[config.mk]
export PLATFORM = asap7
export DESIGN_NAME = instr_fetch_unit
export DESIGN_NICKNAME = d
export VERILOG_FILES = /design/src/rtl/fetch_pkg.sv /design/src/rtl/fetch_fifo.sv /design/src/rtl/instr_fetch_unit.sv
export SDC_FILE = /design/constraint.sdc
export NUM_CORES = 1
export LEC_CHECK = 0
export BUFFER_PORTS_ARGS = -buffer_cell BUFx2_ASAP7_75t_R
export CAP_MARGIN = 20
export CORE_AREA = 1.5 1.5 21.4 15.7
export CORNER = TC
export CTS_CLUSTER_SIZE = 28
export DETAILED_ROUTE_END_ITERATION = 8
export DIE_AREA = 0 0 22.9 17.2
export PLACE_DENSITY = 0.64
export SLEW_MARGIN = 20
export SYNTH_ARGS = -nofsm -noshare
export SYNTH_HDL_FRONTEND = slang
export SYNTH_HIERARCHICAL = 1
export SYNTH_MINIMUM_KEEP_SIZE = 0
export SYNTH_SLANG_ARGS = --single-unit
[constraint.sdc]
# times in ps, capacitances in fF
create_clock -name clk -period 430 [get_ports clk]
set_input_delay 107.5 -clock clk [delete_from_list [all_inputs] [get_ports clk]]
set_output_delay 107.5 -clock clk [all_outputs]
set_load 2 [all_outputs]
[src/rtl/fetch_pkg.sv]
// Shared types and constants for the instruction fetch unit.
package fetch_pkg;

    typedef struct packed {
        logic [31:0] pc;
        logic [31:0] instr;
    } fetch_entry_t;

    localparam logic [31:0] PC_STEP = 32'd4;

    typedef enum logic [0:0] {
        RUN    = 1'b0,
        HALTED = 1'b1
    } FETCH_STATE_T;

endpackage

[src/rtl/fetch_fifo.sv]
// Small {pc, instr} queue between fetch and decode with synchronous flush.
// Storage is deliberately left unreset; only the pointers and count are cleared.
module fetch_fifo
    import fetch_pkg::*;
#(
    parameter int unsigned FIFO_DEPTH = 2
) (
    input  logic                          clk,
    input  logic                          rst_i,
    input  logic                          flush_i,
    input  logic                          push_i,
    input  logic                          pop_i,
    input  fetch_entry_t                  wdata_i,
    output fetch_entry_t                  rdata_o,
    output logic                          full_o,
    output logic                          empty_o,
    output logic [$clog2(FIFO_DEPTH):0]   count_o
);

    localparam int unsigned AW = $clog2(FIFO_DEPTH);
    localparam int unsigned CW = AW + 1;

    fetch_entry_t    mem_q [FIFO_DEPTH];
    logic [AW-1:0]   head_q;
    logic [AW-1:0]   tail_q;
    logic [CW-1:0]   count_q;

    always_ff @(posedge clk) begin
        if (rst_i || flush_i) begin
            head_q  <= '0;
            tail_q  <= '0;
            count_q <= '0;
        end else begin
            if (push_i) tail_q <= tail_q + AW'(1);
            if (pop_i)  head_q <= head_q + AW'(1);
            if (push_i && !pop_i)
                count_q <= count_q + CW'(1);
            else if (pop_i && !push_i)
                count_q <= count_q - CW'(1);
        end
    end

    always_ff @(posedge clk) begin
        if (push_i && !flush_i && !rst_i)
            mem_q[tail_q] <= wdata_i;
    end

    assign rdata_o = mem_q[head_q];
    assign full_o  = (count_q == CW'(FIFO_DEPTH));
    assign empty_o = (count_q == '0);
    assign count_o = count_q;

endmodule

[src/rtl/instr_fetch_unit.sv]
// Fetch PC, RUN/HALTED control and redirect handling in front of the fetch queue.
// Optional FETCH_MISALIGN_CHK_EN adds a sticky misalign_err output for unaligned redirects.
module instr_fetch_unit
    import fetch_pkg::*;
#(
    parameter logic [31:0] RESET_PC   = 32'h0000_0000,
    parameter int unsigned FIFO_DEPTH = 2
) (
    input  logic        clk,
    input  logic        rst,
    output logic [31:0] imem_addr,
    input  logic [31:0] imem_rdata,
    input  logic        redirect_valid,
    input  logic [31:0] redirect_pc,
    input  logic        halt,
    output logic        dec_valid,
    input  logic        dec_ready,
    output logic [31:0] dec_instr,
    output logic [31:0] dec_pc
`ifdef FETCH_MISALIGN_CHK_EN
    ,
    output logic        misalign_err
`endif
);

    localparam int unsigned CW = $clog2(FIFO_DEPTH) + 1;

    FETCH_STATE_T   state_q, state_d;
    logic [31:0]    pc_q, pc_d;
    logic           push, pop;
    logic           fifo_full, fifo_empty;
    logic [CW-1:0]  fifo_count;
    fetch_entry_t   head, push_entry;

    // A redirect cancels any handshake in the same cycle, so pop is masked as well as push.
    assign dec_valid  = !fifo_empty;
    assign pop        = dec_valid && dec_ready && !redirect_valid;
    assign push       = (state_q == RUN) && !redirect_valid && (!fifo_full || pop);
    assign push_entry = '{pc: pc_q, instr: imem_rdata};

    fetch_fifo #(
        .FIFO_DEPTH (FIFO_DEPTH)
    ) u_fifo (
        .clk     (clk),
        .rst_i   (rst),
        .flush_i (redirect_valid),
        .push_i  (push),
        .pop_i   (pop),
        .wdata_i (push_entry),
        .rdata_o (head),
        .full_o  (fifo_full),
        .empty_o (fifo_empty),
        .count_o (fifo_count)
    );

    always_comb begin
        state_d = state_q;
        pc_d    = pc_q;
        if (redirect_valid) begin
            state_d = RUN;
            pc_d    = {redirect_pc[31:2], 2'b00};
        end else begin
            if (state_q == RUN && halt) state_d = HALTED;
            if (push)                   pc_d    = pc_q + PC_STEP;
        end
    end

    always_ff @(posedge clk) begin
        if (rst) begin
            state_q <= RUN;
            pc_q    <= RESET_PC;
        end else begin
            state_q <= state_d;
            pc_q    <= pc_d;
        end
    end

    assign imem_addr = pc_q;
    assign dec_instr = dec_valid ? head.instr : '0;
    assign dec_pc    = dec_valid ? head.pc    : '0;

`ifdef FETCH_MISALIGN_CHK_EN
    logic misalign_q;

    always_ff @(posedge clk) begin
        if (rst)
            misalign_q <= 1'b0;
        else if (redirect_valid && (redirect_pc[1:0] != 2'b00))
            misalign_q <= 1'b1;
    end

    assign misalign_err = misalign_q;
`endif

    logic unused_ok;
    assign unused_ok = ^{fifo_count, redirect_pc[1:0]};

endmodule

## After elaboration in Yosys (flattened, before gate mapping)

Memory sizes are Yosys's and may differ from the RTL's. A register that Yosys moved wholly into a read port is not among the register bits.
Index checks and enable logic that the tools add are counted.

- Register bits after elaboration: 37
- RAM bits: 128
- Input bits: 69
- Output and inout bits: 97
- Logic and storage cells: 45
- Memories kept: 1

Memory list:

| name | depth | width | rd ports | clocked after memory_dff | wr ports | line | source |
|---|---|---|---|---|---|---|---|
| u_fifo.mem_q | 2 | 64 | 1 | 1 | 1 | fetch_fifo.sv:23 | `fetch_entry_t mem_q [FIFO_DEPTH];` |

- $add $sub $neg: 5
- Eq/ne operators: 1
- Multiplexer cells: 10
- Bitwise logic cells: 1
- Reductions and logical operators: 21

Operator list:

| operator | count |
|---|---|
| 32-bit two-way mux | 4 |
| 32-bit by 3-bit adder with 32-bit output (second input constant) | 1 |
| 1-bit logical AND | 9 |
| 1-bit zero test | 6 |
| 1-bit two-way mux | 4 |
| 2-bit two-way mux | 2 |
| 2-bit nonzero test | 2 |
| 1-bit adder (second input constant) | 2 |
| 2-bit by 1-bit adder with 2-bit output (second input constant) | 1 |
| 2-bit equality test (second input constant) | 1 |
| 2-bit zero test | 1 |
| 1-bit logical OR | 2 |
| 2-bit OR reduction | 1 |
| 2-bit by 1-bit subtractor with 2-bit output (second input constant) | 1 |
| 1-bit inverter | 1 |

## Logic depth before layout (Yosys ltp)

- Depth in word-level cells: 10
- Depth in mapped cells: 10

## Cells and area by module

Netlist, hierarchy kept.

By module, submodules not included:

| module | times used | cells each | area each (µm²) |
|---|---|---|---|
| fetch_fifo | 1 | 646 | 84.564 |
| instr_fetch_unit | 1 | 353 | 38.608 |

## Least setup slack after synthesis

No wires, ideal clock.

- Kind: input-to-reg
- Start point: input dec_ready
- End point: memory u_fifo/mem_q[1][60] in the netlist's numbering
- Arrival: 317.4 ps
- Path slack: 92.5 ps
- Stages: 8
- Cell sequence: INVx1 > OAI21x1 > BUFx2 > AND3x1 > AND3x4 > BUFx6f > BUFx3 > AO21x1

- Cells in the longest elaborated chain, start to end: 8

Ends and longest elaborated chain:

| item | line | source |
|---|---|---|
| from (decl) | instr_fetch_unit.sv:17 | `input logic dec_ready,` |
| 1-bit logical AND (2 in a row) | instr_fetch_unit.sv:37 | `assign pop = dec_valid && dec_ready && !redirect_valid;` |
| 1-bit logical OR | instr_fetch_unit.sv:38 | `assign push = (state_q == RUN) && !redirect_valid && (!fifo_full \|\| pop);` |
| 1-bit logical AND | instr_fetch_unit.sv:38 |  |
| named net push | instr_fetch_unit.sv:30 | `logic push, pop;` |
| 1-bit logical AND (2 in a row) | fetch_fifo.sv:44 | `if (push_i && !flush_i && !rst_i)` |
| 1-bit two-way mux | fetch_fifo.sv:44 |  |
| 1-bit two-way mux (implied by the code) | fetch_fifo.sv:45 | `mem_q[tail_q] <= wdata_i;` |
| to (decl) | fetch_fifo.sv:23 |  |

The timed path passes the listed nets, and every way through them passes these cells.

==> results by group <==
Route
  – Routed len/inst: 2.056 µm
  – Post-Route WL: 2585 µm
  – Wl on M2: 1198 µm
  – Routed wl M4: 210 µm
  – Post-route ant nets: 0
  – Drt via density: 6.774
  – Initial DRC Count: 204
  – M3 WL post-DR: 1067 µm
  – DRC: 0
  – DRT Pass-1 Iters: 4
  – Total number of vias: 8515

Logic synthesis
  – Synthesized area per cell: 0.1233 µm²
  – Main combinational cell family by area after synthesis: simple AND/OR/NAND/NOR gates
  – Top post-synthesis cells by count: DFFHQNx1, NOR2x1, AO21x1
  – Mapped Area: 123.2 µm²
  – Adder-Cell Fraction of Synth Area: 0%
  – Yosys warnings: 33
  – Post-synthesis async set-or-reset flop share: 0%
  – Simple-gate share of the synthesized area: 29.52%
  – Area contributors post-synth: DFFHQNx1, NOR2x1, AO21x1
  – Post-synth top area share: 38.83%
  – Xor/xnor share of the synthesized area: 1.835%
  – Cell with the most instances after synthesis: DFFHQNx1
  – Yosys cell types: 36
  – Largest area contributor in the netlist: DFFHQNx1
  – FF+latch count, synth: 164
  – Main synth FF type: DFFHQNx1
  – Gate count of the mapped netlist: 999
  – Sequential fraction of the synthesis area: 38.83%
  – Compound-cell area share of the yosys netlist: 19.20%

Worst hold path
  – Hold Path Class: input pin to flip-flop

Clock network
  – H-tree Lvls: 4
  – Worst-path clk slew: 18 ps
  – CTS Hold Bufs: 0
  – CTS sink cnt: 164
  – Cts bufs inserted: 17
  – CTS root buf: BUFx4
  – CTS tree: done
  – Clock Path Buffers: 2
  – Clock latency on the worst-skew pair: 84 ps

Pwr
  – Comb pwr share: 23.4%
  – Sequential power share: 46.6%
  – Max IR drop VDD: 3.082 mV
  – Clock power share: 30.0%
  – Int Pwr: 0.001081 W
  – PwrDens: 10560 nW/µm²
  – LEAKAGE: 128.2 nW
  – Net Switching: 0.0004079 W
  – Switching share of total power: 27.40%

Layout
  – Final nets: 1210
  – Fill count: 1512
  – Ratio of cells with drive above 1 in the final layout: 34.95%
  – Post-layout util: 50.52%
  – Final instance count without filler cells: 1257
  – Post-Layout Inst Area: 140.9 µm²
  – Ant. Diodes: 0
  – Area growth syn-to-layout: 14.43%

Global routing
  – Pin count of the biggest net entering global routing: 59
  – First-pass GRT wire length: 3955 µm
  – Overflow after GRT: 0
  – All-Layer GR Usage: 7.791%
  – Vias in the first global route: 7615

Critical path
  – Crit path max fanout: 28
  – CP endpoint kind: primary output
  – Top cell by count, worst path: BUFx6f
  – Critical Path AT: 305 ps
  – WP buf/inv: 3
  – Critical Path RT: 323 ps
  – Startpoint types: flip-flop
  – Slowest stage delay, CP: 78 ps
  – Critical Path, Cell by Cell: BUFx6f -> BUFx6f -> NAND2x1 -> OA21x2 -> AND2x2 -> BUFx2
  – Slowest CP cell: DFFHQNx3
  – Cell family with most CP delay: flip-flops
  – Crit Path Class: flip-flop to primary output

Timing
  – Final setup TNS: 0 ps
  – Fin. Hold Viols: 0
  – Rel. slew slack: 52.17%
  – Unrepaired setup endpoints after global routing: false
  – Fin. max-slew vios: 0
  – Tcrit/Tclk final: 95.88%
  – Period minus WS final: 412.3 ps
  – FMAX: 2.425 GHz
  – Worst hold margin: 43.83 ps
  – Tightest Pin Transition: 153.0 ps
  – Endpoints failing setup: 0
  – Fin Clk Skew: 5.413 ps

Floorplan
  – Initial core utilization: 44.15%
  – Die width: 22.90 µm
  – Die H: 17.20 µm
  – # IOs: 166
  – Num rows: 52
  – DIE AREA: 393.9 µm²
  – Core area: 279.0 µm²

Placement
  – HPWL Detailed: 1832 µm
  – Placed Cells: 1221
  – Placed instance area: 132.6 µm²
  – GP Congestion: 0.5305
  – PortBufs: 161

Job
  – Max-cap viol count: 0

Outcome
  – Status: completed
[kinds of logic (layout without fill, tap and decap cells)]
| logic type | count (synthesis) | after routing |
|---|---|---|
| flops | 164 | 164 |
| other cells | 1 | 6 |
| simple gates | 400 | 400 |
| compound gates | 241 | 241 |
| xor+xnor | 14 | 14 |
| buf+inv | 179 | 328 |
[registers in the layout (all words and copies together), names as in the netlist, named ones only]
name	flops
state_q	1
u_fifo/head_q	1
u_fifo/mem_q	128
imem_addr	30
u_fifo/tail_q	1
u_fifo/count_o	2
[layer usage]
| layer | track usage (%) | up-vias |
|---|---|---|
| M2 | 19.74 | 4429 |
| M1 | - | 3533 |
| M7 | 0 | - |
| M6 | 0 | 0 |
| M3 | 13.41 | 428 |
| M4 | 2.848 | 123 |
| M5 | 2.361 | 2 |
[timing repair]
item,in CTS,in global routing
setup buffers,4,1
endpoints found under the setup margin,57,51
gates cloned,0,0
gates resized for setup,2,21
pin swaps,0,8
[final timing paths]
kind | start | endpoint | slack, ps | cells past startpoint
hold reg to reg | u_fifo/mem_q[1][49]$_DFFE_PP_ | u_fifo/mem_q[1][49]$_DFFE_PP_ | 72 | 2
setup reg to reg | u_fifo/count_o[0]$_SDFFE_PP0P_ | u_fifo/mem_q[0][14]$_DFFE_PP_ | 81 | 7
hold / removal | imem_rdata[21] | u_fifo/mem_q[0][21]$_DFFE_PP_ | 44 | 2
setup / recovery | flip-flop | dec_instr[24] | 18 | 6
[metrics by stage]
stage | setup WS, ps | total power [W]
3_5_place_dp | 53.41 | 0.001051
3_3_place_gp | 55.80 | 0.001049
5_1_grt | 1.210 | 0.001534
6_report | 17.70 | 0.001489
4_1_cts | 5.457 | 0.001490
2_1_floorplan | 92.49 | 0.001004
[power groups by stage]
stage	combinational, W	clock (W)	sequential (W)
after detailed placement	0.000342	0	0.000709
after CTS	0.000344	0.000452	0.000694
after global placement	0.000340	0	0.000709
after global routing	0.000370	0.000466	0.000698
final	0.000349	0.000447	0.000693
after floorplan	0.000302	0	0.000702
[worst reg2reg max path: stages, from the launching register on]
cell      delay [ps]
DFFHQNx1          62
AND2x2            34
OAI21x1           17
AND3x1            53
AND3x4            66
BUFx10            66
NOR2x1            23
AO21x1            23
[cells in the final DEF (no fill, tap or decap), types with 12 or more instances in the layout]
master    instances
AND2x2           56
AND2x4           18
AND3x1           21
AO21x1          132
BUFx10           18
BUFx2           162
BUFx3            14
BUFx6f           12
DFFHQNx1        163
INVx1           107
NAND2x1          72
NOR2x1          144
OA21x2           70
OR3x1            34
OR4x1            14
XNOR2x2          13
[layout make-up]
cell class | instances | area (µm²) | share of cell area (%)
tap | 104 | 3.033 | 2.152
tie | 6 | 0.2624 | 0.1862
multi-input combinational | 655 | 63.32 | 44.93
timing repair buffer | 189 | 15.24 | 10.81
sequential | 164 | 47.85 | 33.95
inverter | 108 | 4.753 | 3.372
clock inverter | 9 | 1.531 | 1.086
clock buffer | 22 | 4.957 | 3.517
Power figures use the tool's default switching activity.
